**src/rtl/load_extend_pipe.sv**
```systemverilog
// ---------------------------------------------------------------------------
// load_extend_pipe
//
// Two-stage valid/ready pipeline for the load path. It sits between the
// data-memory read port and register writeback. Each request is a memory
// word, a byte offset, an access size and a sign-mode bit. The block selects
// the addressed byte, halfword or word and sign- or zero-extends it to
// DATA_W. A tag (normally the destination register index) travels with the
// request. Misaligned or reserved-size requests still occupy their slot and
// come out with out_err=1 and out_data=0.
//
// Ports:
//   clk        rising-edge clock
//   rst_n      asynchronous active-low reset
//   in_valid   request valid
//   in_ready   request accepted when in_valid && in_ready
//   in_data    raw memory word, little-endian byte lanes
//   in_off     byte offset within the word
//   in_size    0=byte, 1=half, 2=word (32 bits max), 3=reserved
//   in_s       1=sign-extend, 0=zero-extend
//   in_tag     passthrough tag
//   out_valid  result valid
//   out_ready  consumer accepts when out_valid && out_ready
//   out_data   extended result
//   out_tag    tag of this result
//   out_err    request was misaligned or used the reserved size
// ---------------------------------------------------------------------------
module load_extend_pipe #(
    parameter  int DATA_W = 32,
    parameter  int TAG_W  = 5,
    localparam int OFF_W  = $clog2(DATA_W / 8)
) (
    input  logic              clk,
    input  logic              rst_n,
    input  logic              in_valid,
    output logic              in_ready,
    input  logic [DATA_W-1:0] in_data,
    input  logic [OFF_W-1:0]  in_off,
    input  logic [1:0]        in_size,
    input  logic              in_s,
    input  logic [TAG_W-1:0]  in_tag,
    output logic              out_valid,
    input  logic              out_ready,
    output logic [DATA_W-1:0] out_data,
    output logic [TAG_W-1:0]  out_tag,
    output logic              out_err
);

    // A "word" access is 32 bits wide, or the whole bus when the bus is
    // narrower than that.
    localparam int WORD_W = (DATA_W < 32) ? DATA_W : 32;

    localparam logic [1:0] SZ_BYTE = 2'd0;
    localparam logic [1:0] SZ_HALF = 2'd1;
    localparam logic [1:0] SZ_WORD = 2'd2;

    // Keep the low fw bits of v; fill the rest with the field MSB when s=1,
    // otherwise with zeros.
    function automatic logic [DATA_W-1:0] extend_field(
        input logic [DATA_W-1:0] v,
        input int                fw,
        input logic              s
    );
        logic [DATA_W-1:0] r;
        logic              msb;
        msb = 1'b0;
        for (int i = 0; i < DATA_W; i++) begin
            if (i == fw - 1) msb = v[i];
        end
        for (int i = 0; i < DATA_W; i++) begin
            if (i < fw) r[i] = v[i];
            else        r[i] = s & msb;
        end
        return r;
    endfunction

    // Error results are forced to zero so that a faulting load never leaks
    // partial memory contents into the register file.
    function automatic logic [DATA_W-1:0] extend_result(
        input logic [DATA_W-1:0] v,
        input logic [1:0]        size,
        input logic              s,
        input logic              err
    );
        logic [DATA_W-1:0] r;
        r = '0;
        if (!err) begin
            case (size)
                SZ_BYTE: r = extend_field(v, 8, s);
                SZ_HALF: r = extend_field(v, 16, s);
                SZ_WORD: r = extend_field(v, WORD_W, s);
                default: r = '0;
            endcase
        end
        return r;
    endfunction

    function automatic logic misaligned(
        input logic [1:0]       size,
        input logic [OFF_W-1:0] off
    );
        logic e;
        case (size)
            SZ_BYTE: e = 1'b0;
            SZ_HALF: e = off[0];
            SZ_WORD: e = (off != '0);
            default: e = 1'b1;
        endcase
        return e;
    endfunction

    // Handshake: a stage may load when its downstream neighbour is empty or
    // is emptying this cycle. out_ready feeds in_ready combinationally.
    logic adv_p1;
    logic adv_p2;
    logic vld_p1;

    assign adv_p2   = !out_valid || out_ready;
    assign adv_p1   = !vld_p1 || adv_p2;
    assign in_ready = adv_p1;

    // ---- stage 0 -> stage 1: align the addressed field to bit 0 ----------
    logic [DATA_W-1:0] shifted_p0;
    logic              err_p0;

    assign shifted_p0 = in_data >> {in_off, 3'b000};
    assign err_p0     = misaligned(in_size, in_off);

    logic [DATA_W-1:0] data_p1;
    logic [1:0]        size_p1;
    logic              s_p1;
    logic [TAG_W-1:0]  tag_p1;
    logic              err_p1;

    always_ff @(posedge clk or negedge rst_n) begin
        if (!rst_n) begin
            vld_p1 <= 1'b0;
        end else if (adv_p1) begin
            vld_p1 <= in_valid;
        end
    end

    always_ff @(posedge clk) begin
        if (adv_p1 && in_valid) begin
            data_p1 <= shifted_p0;
            size_p1 <= in_size;
            s_p1    <= in_s;
            tag_p1  <= in_tag;
            err_p1  <= err_p0;
        end
    end

    // ---- stage 1 -> stage 2: extend and present the result ---------------
    always_ff @(posedge clk or negedge rst_n) begin
        if (!rst_n) begin
            out_valid <= 1'b0;
            out_data  <= '0;
            out_tag   <= '0;
            out_err   <= 1'b0;
        end else if (adv_p2) begin
            out_valid <= vld_p1;
            if (vld_p1) begin
                out_data <= extend_result(data_p1, size_p1, s_p1, err_p1);
                out_tag  <= tag_p1;
                out_err  <= err_p1;
            end
        end
    end

endmodule

```
**config.mk**
```make
export PLATFORM = asap7
export DESIGN_NAME = load_extend_pipe
export DESIGN_NICKNAME = d
export VERILOG_FILES = /design/src/rtl/load_extend_pipe.sv
export SDC_FILE = /design/constraint.sdc
export NUM_CORES = 1
export LEC_CHECK = 0
export ABC_AREA = 0
export BUFFER_PORTS_ARGS = -buffer_cell BUFx4_ASAP7_75t_R
export CAP_MARGIN = 25
export CORE_UTILIZATION = 51
export CORNER = WC
export CTS_CLUSTER_SIZE = 25
export DETAILED_ROUTE_END_ITERATION = 6
export GPL_ROUTABILITY_DRIVEN = 0
export PLACE_DENSITY_LB_ADDON = 0.25
export SLEW_MARGIN = 15
export SYNTH_ARGS = -nofsm -noshare
export SYNTH_HDL_FRONTEND = slang
export SYNTH_SLANG_ARGS = --single-unit
```
**constraint.sdc**
```tcl
# times in ps, capacitances in fF
create_clock -name clk -period 371 [get_ports clk]
set_input_delay 18.55 -clock clk [delete_from_list [all_inputs] [get_ports clk]]
set_output_delay 18.55 -clock clk [all_outputs]
set_load 2 [all_outputs]
```
==> results.md, run 1 <==
* Storage cell area at 27.1 sq um
* Num CTS Buffers at 9
* Crit-path max cell delay at 107 ps
* Synthesized area per cell at 0.141 sq um
* Critical Path RT at 470 ps
* Flop-to-flop setup slack at 10 ps
* CTS tree: done
* Worst EP arrival at 460 ps
* Critical-path top delay cell: DFFASRHQNx1
* PD cells at 6990 mW/mm^2
* Initial Util at 53.0%
* CP Launch Type: flop
* Post-synth cell types at 27
* Die height at 12.6 um
* Worst hold path class: input pin to flop
* Number of buffers and inverters on the critical path at 2
* Diodes inserted at 0
* Critical Path, Cell by Cell: OR3x1, BUFx6f, BUFx6f, AND2x6, OA211x2, AO21x1
* Total power draw at 538 uW
* Status: complete, no violations
* Core Region at 108 sq um
* MaxCap Viol Count at 0
* Maximum VDD drop at 3430 uV
* Shortest period the worst path allows at 361 ps
* Final period util at 97.2%
* Final hold violation count at 0
* Routed Antenna Nets at 0
* Slew at the pin with the worst max-slew slack at 175 ps
* # rows at 38
* Cells after Synth at 405
* TritonRoute pass-1 iters at 4
* Number of fillers in the final layout at 563
* Crit-path leading delay family: flip-flops
* Mapped cell area at 57.3 sq um
* Cell mode on critical path: BUFx6f
* Layout Cells excl Fill at 688
* Multi-input logic area at 24.6 sq um
* Hold_ws at 10.7 ps
* Total wire length at 1200 um
* Io pins at 86
* Leakage at 0.857 uW
* Cell depth of the worst setup path at 6
* Placed Instances at 596
* #FFs+latches synth at 81
* First-pass GRT wire length at 1960 um
* Clock latency on the worst-skew pair at 101 ps
* CP Capture Point: err_p1
* Worst setup path start: out_valid
* Seq/Total Area, Yosys at 47.4%
* Maximum root-to-sink buffer count at 2
* All-layer global routing usage at 9.32%
* Vias/cell at 6.34
* Worst-path clk slew at 62 ps
* Detailed-route via count at 4359
* Share of cells above drive strength 1 at 43.5%
* DR iter-0 viols at 109
* Clk_skew at 10.3 ps
* Post-route setup slack at 10.2 ps
* Largest net degree at the start of global routing at 41
* Kind of end point of the critical path: flop
* Slew HR at 45.2%
* Kind of critical path: flop to flop
* Reg2reg end: err_p1
* WL/cell at 1.75 um
* Vias in the first global route at 4202
* Port buffer count at 85
* # DRC at 0
* Worst slack, placed at 8.89 ps
* Root buffer cell: BUFx2
* Crit Path Max Fanout at 7
* GR Overflow Total at 0
* Max Clock Freq at 2770 MHz
* Setup repair after global routing missed its margin: no
* Die W at 12.6 um
* Die area at 159 sq um
* YS warnings at 1
* HPWL Detailed at 851 um
* Worst Reg-to-Reg Cells at 6
* Final setup viols at 0
* Worst r2r src: out_valid
* Post-layout nets at 653
* Area growth, synth to finish at 34.4%
* Final Max Slew Viols at 0
* H-Tree Depth at 3
* CTS Sinks at 81
==> cells in the mapped netlist <==
cell         instances  area (sq um)
XNOR2x2              1         0.160
DFFHQNx1            41          12.0
AO21x1              35          3.06
NAND2x1             16          1.40
AOI211x1             8          1.40
OAI22x1             32          4.67
BUFx6f               4         0.583
OAI21x1              9          1.05
NAND2x2              1         0.146
BUFx3                4         0.350
OR3x1               10         0.875
AND3x1              11         0.962
OR2x2                1        0.0875
AND2x2              18          1.57
AO221x1              8          1.17
OA21x2              22          2.25
OR4x1                2         0.204
OA211x2              9          1.05
NOR2x1               9         0.787
BUFx4f               1         0.117
BUFx2               19          1.39
TIEHIx1              1        0.0437
AND2x4               1         0.146
INVx1               78          3.41
DFFASRHQNx1         40          15.2
AOI21x1              8         0.933
OA22x2              16          2.33
==> flip-flops by register name, summed over array words and instances, names as in the netlist <==
name       count
data_p1       32
out_data      32
out_tag        5
tag_p1         5
size_p1        2
err_p1         1
out_err        1
out_valid      1
s_p1           1
vld_p1         1
==> through the flow <==
stage | setup TNS, ps | cell area, sq um | util (%)
detailed placement | 0 | 69.2 | 64.0
global placement | 0 | 69.2 | 64.0
finish | 0 | 77.0 | 71.2
floorplan | 0 | 59.0 | -
CTS | -31.5 | 75.5 | 69.9
global route | 0 | 77.0 | 71.2
==> cell families after synthesis <==
logic type	count (synthesis)	share of synthesized area, %
AO/OA/AOI/OAI	147	31.3
buffers and inverters	106	10.2
flip-flops	81	47.4
AND/OR/NAND/NOR	69	10.8
XOR/XNOR	1	0.280
other	1	0.0764
==> worst register-to-register path: stages (launching register included) <==
cell and delay (ps):
DFFASRHQNx1 107, OR3x1 59, BUFx6f 35, BUFx6f 26, AND2x6 39, OA211x2 60, AO21x1 35
==> worst min-delay path by stage <==
stage / startpoint / endpoint / slack, ps / depth (start not counted)
2_1_floorplan: rst_n / out_data[0] / -10 / 0
3_3_place_gp: out_ready / out_valid / 46 / 2
3_5_place_dp: out_ready / out_valid / 48 / 2
4_1_cts: in_data[22] / data_p1[22] / 4 / 5
5_1_grt: in_data[13] / data_p1[5] / 2 / 5
6_report: in_data[13] / data_p1[5] / 11 / 5
==> cell type report <==
type	instances	area share, %
Multi-Input combinational cell	219	31.9
Inverter	78	4.43
Tap cell	76	2.88
Tie cell	40	2.27
Timing Repair Buffer	178	21.3
Clock inverter	5	0.890
Sequential cell	81	35.2
Clock buffer	11	1.10
==> timing repair <==
item                                   4_1_cts  5_1_grt
endpoints found under the hold margin       83        7
pin swaps                                    2        3
hold buffers                                59        3
setup endpoints to repair                    4       24
cloned                                       1        2
setup buffers                                2        9
==> per-layer routing <==
metal  vias to the layer above  wire, um  GRT usage, %
M6                           0         0             0
M1                        1730         -             -
M3                         283       594          18.6
M2                        2289       435          20.7
M7                           -         0             0
M4                          57       115          2.56
M5                           0        56          3.82
==> report_power, final <==
part | switching [uW] | internal (uW) | total (uW)
Sequential | 23.5 | 223 | 247
Clock | 72.5 | 31.8 | 104
Combinational | 85.9 | 100 | 187
==> layout by cell type, fill, tap and decap left out, drive strengths merged, types with 2 or more instances in the layout <==
cell type | Yosys | layout
AND3 | 11 | 11
NOR2 | 9 | 9
TIEHI | 1 | 40
NAND2 | 17 | 18
BUF | 28 | 189
AND2 | 19 | 20
OAI21 | 9 | 9
AOI21 | 8 | 8
OA211 | 9 | 9
OA21 | 22 | 22
OR3 | 10 | 10
INV | 78 | 82
AO221 | 8 | 8
AOI211 | 8 | 8
DFFHQN | 41 | 41
OAI22 | 32 | 32
OA22 | 16 | 16
AO21 | 35 | 35
DFFASRHQN | 40 | 40
OR4 | 2 | 2
Note: power is estimated with default switching activity, not from simulation.
==> run 2: changes to the inputs <==
--- a/config.mk
+++ b/config.mk
@@ -13,7 +13,7 @@
 export CTS_CLUSTER_SIZE = 25
 export DETAILED_ROUTE_END_ITERATION = 6
 export GPL_ROUTABILITY_DRIVEN = 0
-export PLACE_DENSITY_LB_ADDON = 0.25
+export PLACE_DENSITY = 0.77
 export SLEW_MARGIN = 15
 export SYNTH_ARGS = -nofsm -noshare
 export SYNTH_HDL_FRONTEND = slang
==> run 2 against run 1 <==
  * Sequential cell count did not move
  * Sequential share of layout area grew 0.69 points
  * Routed wire length shrank 1.5%
  * Die area is the same
  * Clock power up 29%
  * Via count down 1.8%
  * Fmax decreased by 2.1%
  * Critical path depth did not move
  * Count of clock-buffer cells in the layout grew 3
  * Total power grew 4.3%
  * Core utilization decreased by 1.4 points
  * Critical endpoint is now tag_p1[2]
==> results.md, run 2 (same netlist as run 1, synthesis figures left out) <==
* Hold_ws at 8.46 ps (-2.24 ps)
* Area growth, synth to finish at 31.8%
* Die W at 12.6 um (unchanged)
* Die height at 12.6 um (unchanged)
* Kind of end point of the critical path: flop
* Io pins at 86 (unchanged)
* Sequential power share at 44.0% (-1.9 points)
* Maximum root-to-sink buffer count at 2 (unchanged)
* Most common cell after layout, fill and taps aside: BUFx4
* Final period util at 99.3% (+2.1 points)
* Root buffer cell: BUFx2
* Vias in the first global route at 4019 (-4.4%)
* Crit-path max cell delay at 106 ps (-2 ps)
* Detailed-route via count at 4280 (-1.8%)
* Clock power frac at 23.8% (+4.4 points)
* Diodes inserted at 0 (unchanged)
* Clk_skew at 9.09 ps (-1.24 ps)
* Regs by FF count: data_p1 (32), out_data (32)
* Leakage at 0.840 uW (-2.0%)
* First-pass GRT wire length at 1900 um (-3.1%)
* Maximum VDD drop at 3640 uV (+5.9%)
* Routed Antenna Nets at 0 (unchanged)
* PD cells at 7430 mW/mm^2 (+6.3%)
* CP Launch Type: flop
* Core Region at 108 sq um (unchanged)
* DR iter-0 viols at 72 (-34%)
* H-Tree Depth at 3 (unchanged)
* Worst-path clk slew at 60 ps (-2 ps)
* Clock latency on the worst-skew pair at 99 ps (-2 ps)
* All-layer global routing usage at 9.07% (-0.25 points)
* # DRC at 0 (unchanged)
* Slew at the pin with the worst max-slew slack at 177 ps (+1.32 ps)
* Final hold violation count at 0 (unchanged)
* Total wire length at 1180 um (-1.5%)
* Commonest cells after routing, fill and taps aside: 84 x BUFx4, 78 x INVx1, 77 x BUFx2
* WL/cell at 1.77 um (+1.1%)
* Worst EP arrival at 446 ps (-14 ps)
* Int Pwr at 384 uW (+8.0%)
* Kind of critical path: flop to flop
* Combinational share of power at 32.2% (-2.5 points)
* DR WL M4 at 87 um (-24%)
* Max Clock Freq at 2710 MHz (-2.1%)
* HPWL Detailed at 859 um (+0.88%)
* Shortest period the worst path allows at 369 ps (+7.76 ps)
* M2 wire length at 455 um (+4.6%)
* Num CTS Buffers at 9 (unchanged)
* MaxCap Viol Count at 0 (unchanged)
* Initial Util at 53.0% (unchanged)
* Share of cells above drive strength 1 at 41.8% (-1.7 points)
* Status: complete, no violations
* # rows at 38 (unchanged)
* Largest net degree at the start of global routing at 41 (unchanged)
* Critical Path, Cell by Cell: OR3x1, BUFx2, AND2x6, BUFx12f, NOR2x1, AO21x1
* Critical Path RT at 448 ps (-22 ps)
* Vias/cell at 6.39 (+0.83%)
* Worst hold path class: input pin to flop
* Slew HR at 44.8% (-0.41 points)
* DR WL M3 at 583 um (-1.9%)
* Post-layout nets at 635 (-2.8%)
* Setup repair after global routing missed its margin: yes
* Setup_tns at 0 ps (unchanged)
* Die area at 159 sq um (unchanged)
* Final Max Slew Viols at 0 (unchanged)
* Net Sw Frac at 31.4% (-2.4 points)
* Critical-path top delay cell: DFFASRHQNx1
* GR Overflow Total at 0 (unchanged)
* Net Sw Power at 176 uW (-3.0%)
* TritonRoute pass-1 iters at 4 (unchanged)
* Crit Path Max Fanout at 17 (+10)
* CTS tree: done
* Port buffer count at 85 (unchanged)
* CTS Sinks at 81 (unchanged)
* Final setup viols at 0 (unchanged)
-- run 2: path summary, 6_finish.rpt --
path                                 to  cells after the start  slack (ps)       start
min in group asynchronous   out_data[5]                      5          11       rst_n
setup reg to reg              tag_p1[2]                      6           2      vld_p1
hold reg to reg             out_data[4]                      1          68  data_p1[4]
hold / removal               data_p1[3]                      4           8   in_off[1]
max in group asynchronous  out_data[20]                      5         310       rst_n
setup / recovery              tag_p1[2]                      6           2      vld_p1
-- run 2: per-stage QoR --
| step | cells | utilization, % | total power [uW] | setup WS [ps] | instance area (sq um) |
|---|---|---|---|---|---|
| 2_1_floorplan | 444 | - | 366 | 7.04 | 59.0 |
| 3_3_place_gp | 595 | 63.9 | 422 | 17.5 | 69.0 |
| 3_5_place_dp | 595 | 63.9 | 424 | 7.31 | 69.0 |
| 4_1_cts | 659 | 68.9 | 559 | 4.53 | 74.4 |
| 5_1_grt | 670 | 69.9 | 580 | -1.26 | 75.5 |
| 6_report | 670 | 69.9 | 561 | 2.46 | 75.5 |
-- run 2: what timing repair did --
| action | CTS | global route |
|---|---|---|
| pin swaps | 1 | 0 |
| endpoints found under the setup margin | 3 | 12 |
| hold buffers | 46 | 11 |
| hold endpoints to repair | 83 | 11 |
| setup buffers | 2 | 0 |
-- run 2: worst max-delay path, delay by kind of cell (launching register included) --
family	cells	cell delay (ps)
compound gates	1	27
buf+inv	2	79
flops	1	106
simple gates	3	130
-- run 2: metal layers --
metal / GRT usage, % / share of wire [%] / up-vias
M7: 0 / 0 / -
M6: 0 / 0 / 0
M5: 3.94 / 4.8 / 0
M4: 2.47 / 7.4 / 55
M3: 17.6 / 49 / 247
M2: 20.6 / 38 / 2286
M1: - / - / 1692
-- run 2: power by group through the flow --
stage / logic [uW] / registers [uW] / clock network, uW
CTS: 179 / 247 / 134
detailed placement: 171 / 253 / 0
floorplan: 117 / 250 / 0
global placement: 169 / 253 / 0
global route: 190 / 249 / 141
finish: 181 / 247 / 134
-- run 2: layout make-up --
class | count | area [sq um]
repair buffers | 162 | 14.9
well taps | 76 | 2.22
fillers | 538 | 32.6
clock buffers | 14 | 1.66
multi-input cells | 217 | 24.3
flip-flops and latches | 81 | 27.1
inverters | 78 | 3.41
clock inverters | 2 | 0.175
tie cells | 40 | 1.75
==> run 3: changes to the inputs <==
--- a/config.mk
+++ b/config.mk
@@ -7,13 +7,14 @@
 export LEC_CHECK = 0
 export ABC_AREA = 0
 export BUFFER_PORTS_ARGS = -buffer_cell BUFx4_ASAP7_75t_R
-export CAP_MARGIN = 25
-export CORE_UTILIZATION = 51
+export CAP_MARGIN = 20
+export CORE_MARGIN = 2
+export CORE_UTILIZATION = 50
 export CORNER = WC
 export CTS_CLUSTER_SIZE = 25
 export DETAILED_ROUTE_END_ITERATION = 6
 export GPL_ROUTABILITY_DRIVEN = 0
-export PLACE_DENSITY = 0.77
+export PLACE_DENSITY = 0.76
 export SLEW_MARGIN = 15
 export SYNTH_ARGS = -nofsm -noshare
 export SYNTH_HDL_FRONTEND = slang
==> run 3 against run 2 <==
  * Die area up 36%
  * Sequential share of layout area up 0.82 points
  * Total power decreased by 2.7%
  * Worst hold slack lost 7.3 ps
  * Routed wire length increased by 4.0%
  * First-iteration DRC count is 25% higher
  * Critical path depth shrank 3
  * Final area decreased by 2.2%
  * Sequential power about the same
  * Core utilization is 4.0 points lower
  * Critical path type is now flop to output pin
  * Highest routed layer unchanged
==> results.md, run 3 (same netlist as run 1, synthesis figures left out) <==
* Core Region at 112 sq um (+3.7%)
* Io pins at 86 (unchanged)
* Kind of end point of the critical path: output pin
* CP Launch Type: flop
* Maximum VDD drop at 3690 uV (+1.6%)
* Crit-path leading delay family: flip-flops
* Final core utilization at 65.9% (-4.0 points)
* Worst hold path class: input pin to asynchronous set/reset pin
* TritonRoute pass-1 iters at 2 (-2)
* Clock power frac at 22.1% (-1.7 points)
* Vias in the first global route at 3915 (-2.6%)
* M2 wire length at 460 um (+1.1%)
* Net Sw Frac at 31.5% (+0.11 points)
* First-pass GRT wire length at 1980 um (+3.9%)
* Maximum root-to-sink buffer count at 2 (unchanged)
* Status: complete, no violations
* # rows at 39 (+2.6%)
* Placed Instances at 598 (+0.50%)
* GR Overflow Total at 0 (unchanged)
* Final Max Slew Viols at 0 (unchanged)
* Die W at 14.7 um (+17%)
* Slew at the pin with the worst max-slew slack at 167 ps (-9.87 ps)
* Crit-path max cell delay at 100 ps (-6 ps)
* Final hold violation count at 0 (unchanged)
* Worst slack, placed at 20.0 ps (+12.7 ps)
* DR WL M4 at 121 um (+39%)
* Post-layout nets at 614 (-3.3%)
* Diodes inserted at 0 (unchanged)
* Net Sw Power at 172 uW (-2.3%)
* Reg2reg end: err_p1
* CTS Sinks at 81 (unchanged)
* # DRC at 0 (unchanged)
* PD cells at 7400 mW/mm^2 (-0.45%)
* MaxCap Viol Count at 0 (unchanged)
* Shortest period the worst path allows at 367 ps (-1.87 ps)
* Root buffer cell: BUFx4
* Largest net degree at the start of global routing at 41 (unchanged)
* Most common cell after layout, fill and taps aside: BUFx4
* Flop-to-flop setup slack at 8 ps (+5 ps)
* Critical-path top delay cell: DFFASRHQNx1
* Hold_ws at 1.14 ps (-7.32 ps)
* Clock latency on the worst-skew pair at 91 ps (-8 ps)
* Detailed-route via count at 4205 (-1.8%)
* Combinational share of power at 32.9% (+0.7 points)
* Total wire length at 1230 um (+4.0%)
* Routed Antenna Nets at 0 (unchanged)
* Leakage at 0.815 uW (-3.0%)
* Commonest cells after routing, fill and taps aside: 95 x BUFx4, 78 x INVx1, 49 x BUFx2
* Worst EP arrival at 348 ps (-98 ps)
* Number of buffers and inverters on the critical path at 2 (unchanged)
* Area growth, synth to finish at 28.9%
* Critical Path RT at 352 ps (-96 ps)
* Num CTS Buffers at 9 (unchanged)
* DR iter-0 viols at 90 (+25%)
* Critical Path, Cell by Cell: OR3x2, BUFx3, BUFx4
* Vias/cell at 6.46 (+1.1%)
* DR WL M3 at 586 um (+0.51%)
* Die height at 14.7 um (+17%)
* Crit Path Max Fanout at 5 (-12)
* Worst-path clk slew at 37 ps (-23 ps)
* Layout Cells excl Fill at 651 (-2.8%)
* Kind of critical path: flop to output pin
* Worst r2r src: vld_p1
* Setup repair after global routing missed its margin: yes
* H-Tree Depth at 3 (unchanged)
* Clk_skew at 5.74 ps (-3.35 ps)
* Worst Reg-to-Reg Cells at 5 (-1)
* Max Clock Freq at 2730 MHz (+0.51%)
* Int Pwr at 373 uW (-2.8%)
* WL/cell at 1.89 um (+7.0%)
* Worst setup path start: vld_p1
* Regs by FF count: data_p1 (32), out_data (32)
* Number of fillers in the final layout at 628 (+17%)
* Final setup viols at 0 (unchanged)
* CTS tree: done
* All-layer global routing usage at 7.02% (-2.1 points)
* Setup_tns at 0 ps (unchanged)
* Initial Util at 51.1% (-1.9 points)
* Share of cells above drive strength 1 at 39.6% (-2.1 points)
* Sequential power share at 45.0% (+1.0 points)
* Slew HR at 47.9% (+3.1 points)
* Final period util at 98.8% (-0.51 points)
* Post-route setup slack at 4.33 ps (+1.87 ps)
* HPWL Detailed at 947 um (+10%)
* Port buffer count at 85 (unchanged)
* Die area at 216 sq um (+36%)
-- run 3: worst register-to-register path: cells and delay by family (launching register included) --
| family | cells | stage delay, ps |
|---|---|---|
| AOI/OAI and AO/OA | 2 | 99 |
| buffers and inverters | 1 | 39 |
| and+or+nand+nor | 2 | 121 |
| DFF | 1 | 100 |
-- run 3: how the worst max path moves through the flow --
stage	to	slack, ps	cells after the start
6_report	in_ready	4	3
5_1_grt	in_ready	-4	3
4_1_cts	in_ready	1	3
3_5_place_dp	data_p1[5]	20	5
3_3_place_gp	data_p1[4]	29	5
2_1_floorplan	data_p1[15]	7	7
-- run 3: cell type report --
cell class	instances	area (sq um)	area share, %
sequential	81	27.1	36.8
multi-input combinational	217	24.3	32.9
timing repair buffer	141	13.3	18.1
inverter	78	3.41	4.62
tap	78	2.27	3.08
tie	40	1.75	2.37
clock buffer	14	1.46	1.98
clock inverter	2	0.160	0.217
-- run 3: what timing repair did --
item                                    in CTS  in global routing
cloned                                       0                  1
endpoints found under the setup margin       1                  7
endpoints found under the hold margin       64                  2
hold buffers                                32                  2
setup buffers                                1                  1
pin swaps                                    1                  1
-- run 3: per-stage QoR --
stage / total power [uW] / instance area, sq um
3_3_place_gp: 424 / 69.2
3_5_place_dp: 426 / 69.2
5_1_grt: 566 / 73.8
2_1_floorplan: 366 / 59.0
6_report: 546 / 73.8
4_1_cts: 548 / 73.3
-- run 3: power by group through the flow --
stage                     registers [uW]  clock network [uW]  logic [uW]
final                                246                 121         179
after global routing                 248                 128         190
after CTS                            246                 122         179
after detailed placement             252                   0         174
after global placement               252                   0         172
after floorplan                      250                   0         117
-- run 3: layer usage --
| metal | vias to the layer above | track usage, % | share of wire (%) |
|---|---|---|---|
| M6 | 0 | 0 | 0 |
| M1 | 1650 | - | - |
| M4 | 58 | 2.86 | 9.8 |
| M7 | - | 0 | 0 |
| M5 | 0 | 2.55 | 5.0 |
| M3 | 255 | 13.8 | 48 |
| M2 | 2242 | 15.2 | 37 |
